$ cat src/rtl/spi_cmd_pkg.sv
// Shared types, command codes and payload-length lookup for the SPI command decoder.
package spi_cmd_pkg;

    typedef enum logic [1:0] {
        StIdle,
        StCmd,
        StPayload,
        StCheck
    } state_e;

    localparam logic [7:0] CmdFreq         = 8'h01;
    localparam logic [7:0] CmdPhase        = 8'h02;
    localparam logic [7:0] CmdWave         = 8'h03;
    localparam logic [7:0] CmdLed          = 8'h04;
    localparam logic [7:0] SyncByteDefault = 8'hA5;

    // Zero marks an unknown command.
    function automatic logic [2:0] cmd_len(input logic [7:0] cmd);
        case (cmd)
            CmdFreq:  return 3'd4;
            CmdPhase: return 3'd2;
            CmdWave:  return 3'd1;
            CmdLed:   return 3'd1;
            default:  return 3'd0;
        endcase
    endfunction

endpackage

$ cat src/rtl/spi_cmd_decoder_if.sv
// Byte-stream input and decoded register outputs of the SPI command decoder.
interface spi_cmd_decoder_if;
    logic        byte_valid;
    logic [7:0]  byte_data;
    logic        spi_ss;
    logic [31:0] freq_word;
    logic [15:0] phase_word;
    logic [1:0]  wave_sel;
    logic [3:0]  led_groups;
    logic        cfg_update;
    logic        frame_err;
    logic [7:0]  err_cnt;

    modport master (
        output byte_valid, byte_data, spi_ss,
        input  freq_word, phase_word, wave_sel, led_groups, cfg_update, frame_err, err_cnt
    );

    modport slave (
        input  byte_valid, byte_data, spi_ss,
        output freq_word, phase_word, wave_sel, led_groups, cfg_update, frame_err, err_cnt
    );
endinterface

$ cat src/rtl/spi_cmd_timeout.sv
// Inactivity counter: counts while enabled, clears on request, strobes on the last count.
module spi_cmd_timeout #(
    parameter int unsigned TIMEOUT_CYC = 100000
) (
    input  logic clk,
    input  logic rst,
    input  logic clr_i,
    input  logic en_i,
    output logic expire_o
);

    localparam int unsigned CntW = (TIMEOUT_CYC > 2) ? $clog2(TIMEOUT_CYC) : 1;
    localparam logic [CntW-1:0] LastCnt = CntW'(TIMEOUT_CYC - 1);

    logic [CntW-1:0] cnt_q, cnt_d;

    assign expire_o = en_i && !clr_i && (cnt_q == LastCnt);

    always_comb begin
        cnt_d = cnt_q;
        if (clr_i) begin
            cnt_d = '0;
        end else if (en_i && !expire_o) begin
            cnt_d = cnt_q + CntW'(1);
        end
    end

    always_ff @(posedge clk) begin
        if (rst) begin
            cnt_q <= '0;
        end else begin
            cnt_q <= cnt_d;
        end
    end

endmodule

$ cat src/rtl/spi_cmd_decoder.sv
// Parses SYNC/CMD/payload[/CHK] frames into DDS and LED registers, committing atomically.
// Define CMD_CHECKSUM_EN to require and verify the trailing XOR checksum byte.
module spi_cmd_decoder
    import spi_cmd_pkg::*;
#(
    parameter int unsigned TIMEOUT_CYC = 100000,
    parameter logic [7:0]  SYNC_BYTE   = SyncByteDefault
) (
    input logic              clk,
    input logic              rst,
    spi_cmd_decoder_if.slave bus_io
);

    state_e      state_q, state_d;
    logic [7:0]  cmd_q, cmd_d;
    logic [2:0]  rem_q, rem_d;
    logic [31:0] stage_q, stage_d, stage_shift;
`ifdef CMD_CHECKSUM_EN
    logic [7:0]  xor_q, xor_d;
`endif
    logic [31:0] freq_q, freq_d;
    logic [15:0] phase_q, phase_d;
    logic [1:0]  wave_q, wave_d;
    logic [3:0]  led_q, led_d;
    logic        cfg_q, cfg_d;
    logic        ferr_q, ferr_d;
    logic [7:0]  errc_q, errc_d;
    logic        busy, expire, tmo_clr, commit;
    logic [31:0] commit_val;

    assign busy    = (state_q != StIdle);
    assign tmo_clr = bus_io.byte_valid || !busy;

    spi_cmd_timeout #(
        .TIMEOUT_CYC(TIMEOUT_CYC)
    ) u_timeout (
        .clk     (clk),
        .rst     (rst),
        .clr_i   (tmo_clr),
        .en_i    (busy),
        .expire_o(expire)
    );

    always_comb begin
        state_d    = state_q;
        cmd_d      = cmd_q;
        rem_d      = rem_q;
        stage_d    = stage_q;
`ifdef CMD_CHECKSUM_EN
        xor_d      = xor_q;
`endif
        freq_d     = freq_q;
        phase_d    = phase_q;
        wave_d     = wave_q;
        led_d      = led_q;
        cfg_d      = 1'b0;
        ferr_d     = 1'b0;
        errc_d     = errc_q;
        commit     = 1'b0;
        commit_val = stage_q;
        stage_shift = (stage_q << 8) | {24'h0, bus_io.byte_data};

        // Deselect or timeout wins over any byte arriving in the same cycle.
        if (busy && (bus_io.spi_ss || expire)) begin
            state_d = StIdle;
            ferr_d  = 1'b1;
        end else if (bus_io.byte_valid && !bus_io.spi_ss) begin
            unique case (state_q)
                StIdle: begin
                    if (bus_io.byte_data == SYNC_BYTE) state_d = StCmd;
                end
                StCmd: begin
                    if (cmd_len(bus_io.byte_data) != 3'd0) begin
                        cmd_d   = bus_io.byte_data;
                        rem_d   = cmd_len(bus_io.byte_data);
`ifdef CMD_CHECKSUM_EN
                        xor_d   = bus_io.byte_data;
`endif
                        state_d = StPayload;
                    end else begin
                        ferr_d  = 1'b1;
                        state_d = StIdle;
                    end
                end
                StPayload: begin
                    stage_d = stage_shift;
                    rem_d   = rem_q - 3'd1;
`ifdef CMD_CHECKSUM_EN
                    xor_d   = xor_q ^ bus_io.byte_data;
                    if (rem_q == 3'd1) state_d = StCheck;
`else
                    if (rem_q == 3'd1) begin
                        commit     = 1'b1;
                        commit_val = stage_shift;
                        state_d    = StIdle;
                    end
`endif
                end
`ifdef CMD_CHECKSUM_EN
                StCheck: begin
                    if (bus_io.byte_data == xor_q) commit = 1'b1;
                    else                           ferr_d = 1'b1;
                    state_d = StIdle;
                end
`endif
                default: state_d = StIdle;
            endcase
        end

        if (commit) begin
            cfg_d = 1'b1;
            case (cmd_q)
                CmdFreq:  freq_d  = commit_val;
                CmdPhase: phase_d = commit_val[15:0];
                CmdWave:  wave_d  = commit_val[1:0];
                CmdLed:   led_d   = commit_val[3:0];
                default:  ;
            endcase
        end

        if (ferr_d && (errc_q != 8'hFF)) errc_d = errc_q + 8'd1;
    end

    always_ff @(posedge clk) begin
        if (rst) begin
            state_q <= StIdle;
            cmd_q   <= '0;
            rem_q   <= '0;
            stage_q <= '0;
`ifdef CMD_CHECKSUM_EN
            xor_q   <= '0;
`endif
            freq_q  <= '0;
            phase_q <= '0;
            wave_q  <= '0;
            led_q   <= '0;
            cfg_q   <= 1'b0;
            ferr_q  <= 1'b0;
            errc_q  <= '0;
        end else begin
            state_q <= state_d;
            cmd_q   <= cmd_d;
            rem_q   <= rem_d;
            stage_q <= stage_d;
`ifdef CMD_CHECKSUM_EN
            xor_q   <= xor_d;
`endif
            freq_q  <= freq_d;
            phase_q <= phase_d;
            wave_q  <= wave_d;
            led_q   <= led_d;
            cfg_q   <= cfg_d;
            ferr_q  <= ferr_d;
            errc_q  <= errc_d;
        end
    end

    assign bus_io.freq_word  = freq_q;
    assign bus_io.phase_word = phase_q;
    assign bus_io.wave_sel   = wave_q;
    assign bus_io.led_groups = led_q;
    assign bus_io.cfg_update = cfg_q;
    assign bus_io.frame_err  = ferr_q;
    assign bus_io.err_cnt    = errc_q;

endmodule

$ cat src/flat_wrapper.sv
// flat-port wrapper written by rule: the top's interface ports become plain ports
module spi_cmd_decoder_flat import spi_cmd_pkg::*;
#(
    parameter int unsigned TIMEOUT_CYC = 100000,
    parameter logic [7:0]  SYNC_BYTE   = SyncByteDefault
)
  (clk, rst, bus_io_byte_valid, bus_io_byte_data, bus_io_spi_ss, bus_io_freq_word, bus_io_phase_word, bus_io_wave_sel, bus_io_led_groups, bus_io_cfg_update, bus_io_frame_err, bus_io_err_cnt);
  spi_cmd_decoder_if bus_io_i ();
  input logic clk;
  input logic rst;
  input wire logic [$bits(bus_io_i.byte_valid)-1:0] bus_io_byte_valid;
  input wire logic [$bits(bus_io_i.byte_data)-1:0] bus_io_byte_data;
  input wire logic [$bits(bus_io_i.spi_ss)-1:0] bus_io_spi_ss;
  output wire logic [$bits(bus_io_i.freq_word)-1:0] bus_io_freq_word;
  output wire logic [$bits(bus_io_i.phase_word)-1:0] bus_io_phase_word;
  output wire logic [$bits(bus_io_i.wave_sel)-1:0] bus_io_wave_sel;
  output wire logic [$bits(bus_io_i.led_groups)-1:0] bus_io_led_groups;
  output wire logic [$bits(bus_io_i.cfg_update)-1:0] bus_io_cfg_update;
  output wire logic [$bits(bus_io_i.frame_err)-1:0] bus_io_frame_err;
  output wire logic [$bits(bus_io_i.err_cnt)-1:0] bus_io_err_cnt;
  assign bus_io_i.byte_valid = bus_io_byte_valid;
  assign bus_io_i.byte_data = bus_io_byte_data;
  assign bus_io_i.spi_ss = bus_io_spi_ss;
  assign bus_io_freq_word = bus_io_i.freq_word;
  assign bus_io_phase_word = bus_io_i.phase_word;
  assign bus_io_wave_sel = bus_io_i.wave_sel;
  assign bus_io_led_groups = bus_io_i.led_groups;
  assign bus_io_cfg_update = bus_io_i.cfg_update;
  assign bus_io_frame_err = bus_io_i.frame_err;
  assign bus_io_err_cnt = bus_io_i.err_cnt;
  spi_cmd_decoder #(.TIMEOUT_CYC(TIMEOUT_CYC), .SYNC_BYTE(SYNC_BYTE)) u_core (.clk(clk), .rst(rst), .bus_io(bus_io_i));
endmodule
$ cat config.mk
export PLATFORM = ihp-sg13g2
export DESIGN_NAME = spi_cmd_decoder_flat
export DESIGN_NICKNAME = d
export VERILOG_FILES = /design/src/rtl/spi_cmd_pkg.sv /design/src/rtl/spi_cmd_decoder_if.sv /design/src/rtl/spi_cmd_timeout.sv /design/src/rtl/spi_cmd_decoder.sv /design/src/flat_wrapper.sv
export SDC_FILE = /design/constraint.sdc
export NUM_CORES = 1
export LEC_CHECK = 0
export BUFFER_PORTS_ARGS = -buffer_cell sg13g2_buf_2
export CORE_ASPECT_RATIO = 0.6
export CORE_MARGIN = 22
export CORE_UTILIZATION = 50
export CTS_BUF_LIST = sg13g2_buf_8 sg13g2_buf_16
export DETAILED_ROUTE_END_ITERATION = 10
export PLACE_DENSITY = 0.74
export SETUP_SLACK_MARGIN = 0.1
export SYNTH_ARGS = -nofsm -noshare
export SYNTH_HDL_FRONTEND = slang
export SYNTH_SLANG_ARGS = --single-unit
export TNS_END_PERCENT = 10
$ cat constraint.sdc
create_clock -name clk -period 1.8 [get_ports clk]
set_input_delay 0 -clock clk [delete_from_list [all_inputs] [get_ports clk]]
set_output_delay 0 -clock clk [all_outputs]
set_load 0.1 [all_outputs]
# Word level (Yosys, flattened, before mapping)
# Cells that the tools add are included.
# word_totals
wordCells,84
output_inout_bits,64
in_bits,12
regBits,126
# op_classes
bitwise,2
n_reduce_logical,27
eq_ne,17
addsub,3
mux,23
# ops
cell,count
$mux 32,4
$eq 8x2->1 const B,4
$or 32x8->32,1
$add 17x1->17 const B,1
$eq 17x17->1 const B,1
$eq 8x1->1 const B,2
$eq 8x3->1 const B,2
$mux 3,4
$mux 1,9
$pmux 3 s3,1
$add 8x1->8 const B,1
$eq 8x8->1 const B,1
$ne 8x8->1 const B,1
$reduce_and 2->1,4
$reduce_and 4->1,2
$logic_and 1x1->1,6
$mux 2,3
$ne 2x1->1 const B,3
$pmux 2 s3,1
$pmux 3 s2,1
$reduce_and 3->1,2
$reduce_or 2->1,3
$logic_not 1->1,4
$reduce_bool 2->1,2
8 further kinds,9

# Depth between registers and ports, before layout
# Gate-level depths: netlist (run 1).
# logic_depth
word_depth,15
depth_mapped,10
mapped_depth_nobuf,6

# Hierarchy
# A second synthesis (run 1) with hierarchy kept.
# unflattened
cells_unflattened,616
hier_area_um2,10605.1
# by_module_without_submodules
module,cells_per_inst,area_per_inst_um2,seq_area_each_um2,instances
spi_cmd_decoder,518,8952.1,4947.9,1
spi_cmd_timeout,98,1652.9,832.8,1

# Worst setup path before layout (run 1)
# Ideal clock, no wire load.
# synth_timing
path_type,reg-to-reg
start,register u_core.state_q[0]
end,"register u_core.freq_q[10], in the netlist u_core.bus_io.freq_word[10]"
path_stages_with_launch,10
t_required_ns,1.672
n_path_buf,3
synth_period_minus_slack_ns,1.370
setup_ns,0.128
setup_slack_ns,0.430
t_arrival_ns,1.242
cell_sequence,dfrbpq_1 > buf_8 > nand2b_2 > nor4_2 > buf_8 > nand4_1 > nor2_2 > buf_8 > nor2_2 > nor3_2
# synth_via
elab_chain_len,10
elab_cells_between_ends,16
classes_between,eq/ne: 1; mux: 6; reduce/logical: 9
# synth_lines
element,line,source
"start, declared",spi_cmd_decoder.sv:14,"state_e state_q, state_d;"
"start signal, assigned",spi_cmd_decoder.sv:126,state_q <= StIdle;
"start signal, assigned",spi_cmd_decoder.sv:141,state_q <= state_d;
$reduce_bool 2->1,spi_cmd_decoder.sv:31,assign busy = (state_q != StIdle);
$logic_not 1->1,spi_cmd_decoder.sv:32,assign tmo_clr = bus_io.byte_valid || !busy;
$logic_or 1x1->1,spi_cmd_decoder.sv:32,
$logic_not 1->1,spi_cmd_timeout.sv:17,assign expire_o = en_i && !clr_i && (cnt_q == LastCnt);
$logic_and 1x1->1 (2 in series),spi_cmd_timeout.sv:17,
$logic_or 1x1->1,spi_cmd_decoder.sv:64,if (busy && (bus_io.spi_ss || expire)) begin
$logic_and 1x1->1,spi_cmd_decoder.sv:64,
$mux 1,spi_cmd_decoder.sv:64,
$reduce_and 2->1 (no line),--,
"end signal, assigned",spi_cmd_decoder.sv:148,freq_q <= freq_d;
"end, declared",spi_cmd_decoder.sv:21,"logic [31:0] freq_q, freq_d;"
# Parallel ways exist; a longest one is shown, timed or not.
# A chain may end at the register's enable or synchronous reset.

# Worst setup path in the final report (run 1)
# layout_timing
start,register u_core.state_q[1]
end,"register u_core.freq_q[3], in the netlist u_core.bus_io.freq_word[3]"
# Same word-level chain as after synthesis.

==> results of run 1 <==
==> stage by stage <==
stage                     instances  hold WS (ns)  power [W]
after floorplan                 781        0.1058   0.003889
after detailed placement        870        0.1925   0.003919
after global routing            932        0.1884   0.007789
after global placement          870        0.1876   0.003917
after CTS                       932        0.1704   0.007622
final                           932        0.1845   0.007601
==> logic make-up (layout without fill, tap and decap cells) <==
group	Yosys count	count (layout)
multiplexers	38	38
other	1	126
AO/OA/AOI/OAI	79	79
AND/OR/NAND/NOR	338	338
buffers and inverters	58	209
flip-flops	126	126
XOR/XNOR	16	16
==> power groups by stage <==
| stage | clock [W] | sequential (W) | combinational, W |
|---|---|---|---|
| finish | 0.00369 | 0.00380 | 0.000116 |
| global route | 0.00387 | 0.00379 | 0.000131 |
| CTS | 0.00372 | 0.00379 | 0.000109 |
| detailed placement | 0 | 0.00382 | 0.0000941 |
| global placement | 0 | 0.00382 | 0.0000924 |
| floorplan | 0 | 0.00382 | 0.0000649 |
==> synth_stat cells, types with 7 or more instances <==
library cell  instances  share of area [%]
nor2_1               74                4.6
nor3_2               33                4.6
o21ai_1              12               0.94
a21oi_2               8                1.0
nand4_1               8               0.75
nor2b_1               7               0.55
nor2_2               31                2.9
buf_1                27                1.7
nor3_1               15                1.2
nand2_2              11                1.0
nand2b_1              8               0.63
and2_1                9               0.70
a21oi_1              56                4.4
dfrbpq_1            126                 53
nand2_1             104                6.5
inv_1                16               0.75
mux2_1               38                5.9
xor2_1               11                1.4
==> final cells by class <==
| class | count | area, µm² |
|---|---|---|
| clock buffers | 49 | 1504 |
| multi-input cells | 471 | 4897 |
| clock inverters | 2 | 10.89 |
| repair buffers | 142 | 1283 |
| flip-flops and latches | 126 | 6173 |
| inverters | 16 | 87.09 |
| tie cells | 126 | 914.5 |
| fillers | 1127 | 8136 |
==> worst reg2reg max path, stage by stage, from the launching register on <==
cell,delay [ns]
dfrbpq_1,0.24
nand2b_2,0.11
nor4_2,0.22
buf_2,0.18
buf_1,0.18
buf_2,0.19
mux2_1,0.22
nor2_1,0.11
nor3_2,0.05
==> path summary, 6_finish.rpt <==
kind	start	endpoint	slack [ns]	cells after the start
worst min-delay path	rst	u_core.stage_q[18]$_SDFFE_PP0P_	0.18	3
worst max-delay path	u_core.state_q[1]$_SDFFE_PP0P_	u_core.bus_io.freq_word[3]$_SDFFE_PP0P_	0.20	8
worst max register to register	u_core.state_q[1]$_SDFFE_PP0P_	u_core.bus_io.freq_word[3]$_SDFFE_PP0P_	0.20	8
worst min register to register	u_core.cmd_q[5]$_SDFFE_PP0P_	u_core.cmd_q[5]$_SDFFE_PP0P_	0.27	1
==> per-layer routing <==
layer,vias up,wire (µm)
Metal5,-,0
Metal4,0,375
Metal3,80,10730
Metal2,2356,11500
Metal1,2720,-
==> flip-flops by register name, indices dropped and copies added (netlist names) <==
register / count
u_core.bus_io.freq_word: 32
u_core.stage_q: 32
u_core.u_timeout.cnt_q: 17
u_core.bus_io.phase_word: 16
u_core.bus_io.err_cnt: 8
u_core.cmd_q: 8
u_core.bus_io.led_groups: 4
u_core.rem_q: 3
u_core.bus_io.wave_sel: 2
u_core.state_q: 2
u_core.bus_io.cfg_update: 1
u_core.bus_io.frame_err: 1
==> timing repair <==
action                                  in CTS  in global routing
pin swaps                                    0                  0
endpoints found under the setup margin       6                 33
gates resized for setup                      1                  4
hold buffers                                11                  0
setup buffers                                0                  0
hold endpoints to repair                    31                  0
==> metrics.csv, run 1 <==
stage,metric,value,unit
floorplanning,# rows,31,
placement,dpl ws,0.09919,ns
layout,"commonest cells after routing, fill and taps aside","dfrbpq_1 (126), tiehi (126), nand2_1 (104), buf_2 (84), nor2_1 (74)",
layout,Final Core Density,64.63,%
yosys,xor and xnor area share after synthesis,2.003,%
hold_path,Hold WC Path Type,in2reg,
yosys,largest family of logic cells by synthesized area,simple AND/OR/NAND/NOR gates,
setup_path,Worst path top cell family by delay,buffers and inverters,
yosys,mux share of post-synthesis cell area,5.947,%
power_and_ir_drop,switching share of power,15.03,%
layout,Finished Cell Area,14870,µm²
sta,setup violators final,0,
floorplanning,Die ar.,38960,µm²
sta,relative slew slack,87.12,%
yosys,Yosys cell types,34,
placement,Placer Congestion,0.5374,
yosys,post-synthesis instance total,656,
yosys,Compound-Gate Fraction of Synth Area,6.603,%
clocking,CTS Root Cell,buf_8,
route,WL final,22610,µm
yosys,ys flop type,dfrbpq_1,
setup_path,CP Max Fanout,8,
floorplanning,DIE HEIGHT,162.0,µm
floorplanning,Die X,240.6,µm
power_and_ir_drop,Gate power share,1.5,%
setup_path,CP most frequent cell,buf_2,
power_and_ir_drop,Power per Cell Area,511.2,nW/µm²
floorplanning,IO Pins,76,
floorplanning,# Taps,0,
power_and_ir_drop,Clk pwr share,48.5,%
power_and_ir_drop,VDD IR max,0.009463,V
global_route,initial antenna violation count,0,
global_route,gr busiest metal,Metal2,
flow_run,max-cap viol count,0,
yosys,Post-Syn Area per Cell,17.67,µm²
placement,buffers added on ports,75,
sta,Final min period,1.603,ns
power_and_ir_drop,Cell Int Power,0.006458,W
route,Final ANT Viol Nets,0,
floorplanning,Initial Utilization,50.40,%
setup_path,cells along the critical path,nand2b_2 > nor4_2 > buf_2 > buf_1 > buf_2 > mux2_1 > nor2_1 > nor3_2,
power_and_ir_drop,Flop pwr share,49.9,%
sta,"Hold Vio Cnt, Final",0,
clocking,# clock sinks,126,
sta,final setup TNS,0,ns
setup_path,critical path startpoint category,register,
sta,worst-margin pin slew,0.3231,ns
placement,DP HPWL,17030,µm
sta,final worst slack,0.1971,ns
layout,Final nets,944,
clocking,CTS max path bufs,3,
global_route,first-pass GRT wire length,36460,µm
route,vias per inst,5.532,
layout,share of cells above drive strength 1,23.82,%
yosys,simple-gate area share of the yosys netlist,27.64,%
clocking,worst skew pair latency,0.37,ns
route,WL/cell,24.26,µm
global_route,vias in the first global route,5576,
setup_path,Crit path buffers/inverters,3,
yosys,synthesized cell area,11590,µm²
layout,# diodes,0,
clocking,clock transition at the registers of the reported paths,0.02,ns
setup_path,"slowest stage cell, crit path",dfrbpq_1,
layout,Synth-to-Final Area Change,28.25,%
global_route,largest net degree at the start of global routing,17,
yosys,total number of yosys warnings,1,
floorplanning,core area,23000,µm²
global_route,Tot GR Track Use,7.990,%
setup_path,crit end category,register,
global_route,Metal4 GRT Util,0.06844,%
route,Residual DRC,0,
global_route,GRT overflow,0,
setup_path,critical path type,reg2reg,
setup_path,WP data arrival,1.85,ns
run_status,failing checks,fanout limit,
power_and_ir_drop,switching pwr,0.001143,W
route,first-pass iteration count of the detailed router,4,
sta,max-fanout violation count,1,
yosys,synthesized flop and latch total,126,
clocking,total CTS buffers,49,
run_status,status,finished with violations,
power_and_ir_drop,Leakage,605.4,nW
sta,max frequency,623.9,MHz
setup_path,Worst EP required,2.04,ns
setup_path,crit-path max cell delay,0.24,ns
yosys,sequential area share after synthesis,53.24,%
route,initial DRC count,271,
route,via count,5156,
sta,Slew Limit Fails,0,
sta,Fin Clk Skew,0.007416,ns
sta,final critical-path share of the clock period,89.05,%
global_route,grt Metal2 use,19.12,%
global_route,Metal3 GRT Util,13.41,%
clocking,TritonCTS clock tree,built,
clocking,H-tree levels,5,
sta,RSZ-0062 raised after global routing,true,
placement,DP Area,13160,µm²
No activity file was read; power rests on OpenSTA's default activity.
==> run 2: changes to the inputs <==
--- a/config.mk
+++ b/config.mk
@@ -7,9 +7,7 @@
 export LEC_CHECK = 0
 export BUFFER_PORTS_ARGS = -buffer_cell sg13g2_buf_2
 export CORE_ASPECT_RATIO = 0.6
-export CORE_MARGIN = 22
 export CORE_UTILIZATION = 50
-export CTS_BUF_LIST = sg13g2_buf_8 sg13g2_buf_16
 export DETAILED_ROUTE_END_ITERATION = 10
 export PLACE_DENSITY = 0.74
 export SETUP_SLACK_MARGIN = 0.1
==> run 2 against run 1 <==
The flow still finishes with violations (fanout limit); die area shrank 9.1%; setup slack lost 0.017 ns; cell count grew 0.21%; power is essentially flat; sequential power is essentially flat; sequential cell count is the same; clock power is essentially flat; core utilization grew 2.3 points; first-iteration DRC count grew 3.3%; sequential share of layout area shrank 0.086 points; register-to-register slack lost 0.02 ns; critical path depth is the same; critical path type unchanged; critical endpoint is now u_core.bus_io.phase_word[2]$_SDFFE_PP0P_; largest cell class unchanged; highest routed layer is now Metal5.
==> metrics.csv, run 2 (synthesis results as in run 1) <==
stage,metric,value,unit
setup_path,critical path type,reg2reg,
setup_path,Crit path buffers/inverters,2,
power_and_ir_drop,Leakage,553.3,nW
route,initial DRC count,280,
global_route,vias in the first global route,5476,
hold_path,Hold WC Path Type,in2reg,
clocking,# clock sinks,126,
placement,DP Area,13200,µm²
route,Residual DRC,0,
clocking,H-tree levels,5,
placement,Placer Congestion,0.4953,
sta,RSZ-0062 raised after global routing,true,
placement,buffers added on ports,75,
floorplanning,Initial Utilization,52.08,%
sta,max frequency,617.2,MHz
power_and_ir_drop,Power per Cell Area,509.7,nW/µm²
layout,"commonest cells after routing, fill and taps aside","dfrbpq_1 (126), tiehi (126), nand2_1 (104), buf_2 (85), nor2_1 (74)",
floorplanning,IO Pins,76,
global_route,initial antenna violation count,0,
route,WL final,22350,µm
sta,worst-margin pin slew,0.3556,ns
route,WL Metal3,10470,µm
floorplanning,Die X,231.6,µm
setup_path,Worst path top cell family by delay,simple AND/OR/NAND/NOR gates,
sta,Fin Clk Skew,0.007132,ns
sta,max-fanout violation count,1,
sta,Final min period,1.620,ns
route,vias per inst,5.443,
floorplanning,Die ar.,35420,µm²
hold_path,hold path depth,4,
route,WL Metal2,11500,µm
layout,# diodes,0,
floorplanning,# Taps,0,
sta,final setup TNS,0,ns
layout,Finished Cell Area,14900,µm²
global_route,largest net degree at the start of global routing,17,
setup_path,cells along the critical path,nand2b_1 > nor4_2 > buf_1 > nand2_2 > nor4_2 > buf_1 > nand2_1 > a21oi_1,
clocking,total CTS buffers,49,
setup_path,"slowest stage cell, crit path",nor4_2,
layout,share of cells above drive strength 1,24.09,%
setup_path,worst r2r path cells,8,
sta,final critical-path share of the clock period,90.01,%
clocking,worst skew pair latency,0.36,ns
run_status,status,finished with violations,
run_status,failing checks,fanout limit,
layout,Filler cells,1069,
sta,setup violators final,0,
clocking,TritonCTS clock tree,built,
flow_run,max-cap viol count,0,
setup_path,Worst EP required,2.03,ns
sta,relative slew slack,85.82,%
global_route,Tot GR Track Use,8.558,%
placement,DP HPWL,16790,µm
setup_path,CP Max Fanout,5,
global_route,first-pass GRT wire length,35910,µm
clocking,CTS Root Cell,buf_8,
setup_path,WP data arrival,1.85,ns
sta,Slew Limit Fails,0,
hold_path,Hold Path Sink,u_core.stage_q[0]$_SDFFE_PP0P_,
global_route,GRT overflow,0,
floorplanning,# rows,30,
floorplanning,DIE HEIGHT,153.0,µm
layout,Final nets,946,
setup_path,crit end category,register,
route,WL/cell,23.92,µm
sta,WHS,0.01811,ns
clocking,CTS max path bufs,3,
route,via count,5084,
layout,Final Core Density,66.93,%
sta,"Hold Vio Cnt, Final",0,
setup_path,internal reg-to-reg setup slack,0.18,ns
clocking,clock transition at the registers of the reported paths,0.03,ns
floorplanning,core area,22260,µm²
setup_path,crit-path max cell delay,0.30,ns
setup_path,critical path startpoint category,register,
route,Metal4 WL,362,µm
setup_path,R2R Path End,u_core.bus_io.phase_word[2]$_SDFFE_PP0P_,
layout,Synth-to-Final Area Change,28.51,%
route,Final ANT Viol Nets,0,
hold_path,min-delay src,bus_io_byte_data[0],
setup_path,FF-to-FF Start,u_core.rem_q[0]$_SDFFE_PP0P_,
route,first-pass iteration count of the detailed router,4,
power_and_ir_drop,VDD IR max,0.01148,V
## run 2: cell count changes in the layout (fill, tap and decap cells not counted), sizes merged
cell         delta
buf             +3
dlygate4sd3     -1
## run 2: metrics by stage
step / instances / power (W) / worst slack, ns
after floorplan: 781 / 0.003889 / 0.4300
after global placement: 872 / 0.003919 / 0.2081
after detailed placement: 872 / 0.003920 / 0.1247
after CTS: 933 / 0.007618 / 0.1230
after global routing: 934 / 0.007792 / 0.09204
final: 934 / 0.007595 / 0.1798
## run 2: report_power, final
group	internal, W	switching (W)
Clock	0.00263	0.00105
Sequential	0.00380	0.0000000208
Combinational	0.0000312	0.0000855
## run 2: what timing repair did
action | CTS | global route
hold buffers | 10 | 0
setup endpoints to repair | 0 | 34
gates resized for setup | 0 | 4
setup buffers | 0 | 1
endpoints found under the hold margin | 33 | 0
## run 2: final cells by class
| cell class | instances | area, µm² | area share [%] |
|---|---|---|---|
| clock buffers | 49 | 1504 | 10.09 |
| clock inverters | 2 | 10.89 | 0.07306 |
| repair buffers | 144 | 1314 | 8.816 |
| multi-input cells | 471 | 4897 | 32.87 |
| inverters | 16 | 87.09 | 0.5845 |
| flip-flops and latches | 126 | 6173 | 41.43 |
| tie cells | 126 | 914.5 | 6.137 |
## run 2: metal layers
| metal | share of wire, % | track usage, % |
|---|---|---|
| Metal2 | 51 | 20.63 |
| Metal3 | 47 | 14.20 |
| Metal4 | 1.6 | 0.1120 |
| Metal5 | 0.063 | 0 |
## run 2: worst max-delay path by stage
stage	endpoint	slack, ns	cells past startpoint	startpoint
floorplan	u_core.bus_io.freq_word[10]$_SDFFE_PP0P_	0.43	9	u_core.state_q[0]$_SDFFE_PP0P_
global placement	u_core.bus_io.freq_word[7]$_SDFFE_PP0P_	0.21	7	u_core.state_q[1]$_SDFFE_PP0P_
detailed placement	u_core.bus_io.freq_word[31]$_SDFFE_PP0P_	0.12	8	u_core.state_q[1]$_SDFFE_PP0P_
CTS	u_core.bus_io.freq_word[31]$_SDFFE_PP0P_	0.12	8	u_core.state_q[1]$_SDFFE_PP0P_
global route	u_core.bus_io.phase_word[2]$_SDFFE_PP0P_	0.09	8	u_core.rem_q[0]$_SDFFE_PP0P_
finish	u_core.bus_io.phase_word[2]$_SDFFE_PP0P_	0.18	8	u_core.rem_q[0]$_SDFFE_PP0P_
## run 2: worst reg2reg max path: cells and delay by family, from the launching register on
family / cells / stage delay (ns)
buffers and inverters: 2 / 0.35
AND/OR/NAND/NOR: 5 / 0.84
flip-flops: 1 / 0.22
AO/OA/AOI/OAI: 1 / 0.07
==> run 3: changes to the inputs <==
--- a/config.mk
+++ b/config.mk
@@ -5,11 +5,11 @@
 export SDC_FILE = /design/constraint.sdc
 export NUM_CORES = 1
 export LEC_CHECK = 0
-export BUFFER_PORTS_ARGS = -buffer_cell sg13g2_buf_2
 export CORE_ASPECT_RATIO = 0.6
 export CORE_UTILIZATION = 50
 export DETAILED_ROUTE_END_ITERATION = 10
-export PLACE_DENSITY = 0.74
+export DONT_BUFFER_PORTS = 1
+export PLACE_DENSITY = 0.7
 export SETUP_SLACK_MARGIN = 0.1
 export SYNTH_ARGS = -nofsm -noshare
 export SYNTH_HDL_FRONTEND = slang
==> constraint.sdc (replaced) <==
create_clock -name clk -period 2 [get_ports clk]
set_input_delay 0 -clock clk [delete_from_list [all_inputs] [get_ports clk]]
set_output_delay 0 -clock clk [all_outputs]
set_load 0.1 [all_outputs]
==> run 3 against run 2 <==
The run still ends with fanout limit unresolved; setup slack worse by 0.020 ns; power decreased by 10%; via count unchanged; die area stayed put; worst hold slack lost 0.016 ns; fmax fell by 12%; largest power group unchanged; non-clock buffer count shrank 14; highest routed layer unchanged; routed wire length is 1.2% higher; sequential power shrank 10%; clock-buffer cell count unchanged; critical path depth is the same.
==> metrics.csv, run 3 (synthesis results as in run 1) <==
stage,metric,value,unit
run_status,status,finished with violations,
run_status,failing checks,fanout limit,
route,WL final,22620,µm
global_route,Tot GR Track Use,8.648,%
route,WL Metal2,11430,µm
clocking,clock transition at the registers of the reported paths,0.02,ns
layout,"commonest cells after routing, fill and taps aside","dfrbpq_1 (126), tiehi (126), nand2_1 (104), nor2_1 (74), dlygate4sd3_1 (69)",
global_route,first-pass GRT wire length,36190,µm
hold_path,Hold WC Path Type,in2reg,
sta,max frequency,543.4,MHz
floorplanning,Die ar.,35420,µm²
global_route,initial antenna violation count,0,
placement,DP HPWL,15270,µm
floorplanning,DIE HEIGHT,153.0,µm
sta,setup violators final,0,
placement,buffers added on ports,0,
sta,relative slew slack,81.12,%
placement,Placer Congestion,0.4952,
setup_path,FF-to-FF Start,u_core.u_timeout.cnt_q[15]$_SDFFE_PP0P_,
sta,WHS,0.002057,ns
layout,# diodes,0,
layout,Filler cells,1018,
sta,RSZ-0062 raised after global routing,true,
global_route,GRT overflow,0,
layout,Synth-to-Final Area Change,31.06,%
layout,Final nets,932,
flow_run,max-cap viol count,0,
clocking,CTS Root Cell,buf_8,
sta,worst-margin pin slew,0.4734,ns
clocking,TritonCTS clock tree,built,
setup_path,crit end category,register,
floorplanning,Die X,231.6,µm
floorplanning,core area,22260,µm²
clocking,worst skew pair latency,0.37,ns
route,first-pass iteration count of the detailed router,5,
sta,Fin Clk Skew,0.006637,ns
sta,final critical-path share of the clock period,92.02,%
sta,"Hold Vio Cnt, Final",0,
floorplanning,Initial Utilization,52.08,%
route,initial DRC count,320,
setup_path,critical path startpoint category,register,
clocking,CTS max path bufs,3,
global_route,largest net degree at the start of global routing,57,
power_and_ir_drop,VDD IR max,0.007272,V
route,via count,5084,
sta,max-fanout violation count,1,
route,WL Metal3,10710,µm
route,WL/cell,24.58,µm
setup_path,Worst EP required,2.25,ns
power_and_ir_drop,Leakage,550.3,nW
setup_path,crit path from,u_core.u_timeout.cnt_q[15]$_SDFFE_PP0P_,
route,Residual DRC,0,
power_and_ir_drop,Power per Cell Area,447.6,nW/µm²
floorplanning,# Taps,0,
sta,final setup TNS,0,ns
floorplanning,IO Pins,76,
route,Final ANT Viol Nets,0,
global_route,vias in the first global route,5385,
hold_path,min-delay src,bus_io_byte_valid,
setup_path,WP data arrival,2.09,ns
setup_path,critical path type,reg2reg,
clocking,total CTS buffers,49,
route,top routing layer used,Metal5,
sta,Final min period,1.840,ns
setup_path,CP Max Fanout,8,
layout,share of cells above drive strength 1,15.87,%
clocking,# clock sinks,126,
clocking,H-tree levels,5,
sta,Slew Limit Fails,0,
route,Metal4 WL,460,µm
floorplanning,# rows,30,
route,vias per inst,5.526,
run 3: cell count changes in the layout (fill, tap and decap cells not counted):
cell / previous run / this run
buf_2: 85 / 5
dlygate4sd3_1: 10 / 69
buf_1: 47 / 53
buf_4: 1 / 2
run 3: path summary, 6_finish.rpt:
check	to	slack (ns)	depth (start not counted)
setup / recovery	u_core.bus_io.err_cnt[7]$_SDFFE_PP0P_	0.16	8
hold / removal	u_core.bus_io.cfg_update$_SDFF_PP0_	0.002	4
hold reg to reg	u_core.cmd_q[7]$_SDFFE_PP0P_	0.27	1
setup reg to reg	u_core.bus_io.err_cnt[7]$_SDFFE_PP0P_	0.16	8
run 3: layout make-up:
| type | count | area (µm²) | area share (%) |
|---|---|---|---|
| flip-flops and latches | 126 | 6173 | 40.62 |
| multi-input cells | 471 | 4897 | 32.23 |
| repair buffers | 130 | 1609 | 10.59 |
| clock buffers | 49 | 1504 | 9.899 |
| tie cells | 126 | 914.5 | 6.018 |
| inverters | 16 | 87.09 | 0.5731 |
| clock inverters | 2 | 10.89 | 0.07164 |
run 3: critical path: stages (launching register included):
cell           delay, ns
dfrbpq_1            0.21
nor2b_1             0.11
nand4_1             0.26
nor3_2              0.24
nor3_2              0.09
buf_1               0.15
or4_1               0.21
a21oi_1             0.08
dlygate4sd3_1       0.37
run 3: per-stage QoR:
step           std cells  cell area [µm²]  power [W]  utilization (%)  setup WS (ns)
6_report             920            15200   0.006801            68.26         0.1597
5_1_grt              920            15200   0.006963            68.26        0.02836
4_1_cts              903            15050   0.006808            67.62         0.1206
3_5_place_dp         783            12410   0.003481            55.75         0.3353
3_3_place_gp         783            12410   0.003480            55.75         0.3968
2_1_floorplan        781            12500   0.003501                -         0.6300
run 3: report_power, final:
group | total (W) | switching (W) | internal, W
logic | 0.0000841 | 0.0000617 | 0.0000223
clock network | 0.00330 | 0.000933 | 0.00237
registers | 0.00342 | 0.0000000384 | 0.00342
run 3: timing repair:
action,CTS,global route
setup buffers,0,8
endpoints found under the setup margin,0,27
hold endpoints to repair,113,0
hold buffers,69,0
resized for setup,0,4
run 3: metal layers:
metal / up-vias / track usage, %
Metal5: - / 0
Metal4: 2 / 0
Metal3: 93 / 14.68
Metal2: 2289 / 20.53
Metal1: 2700 / -
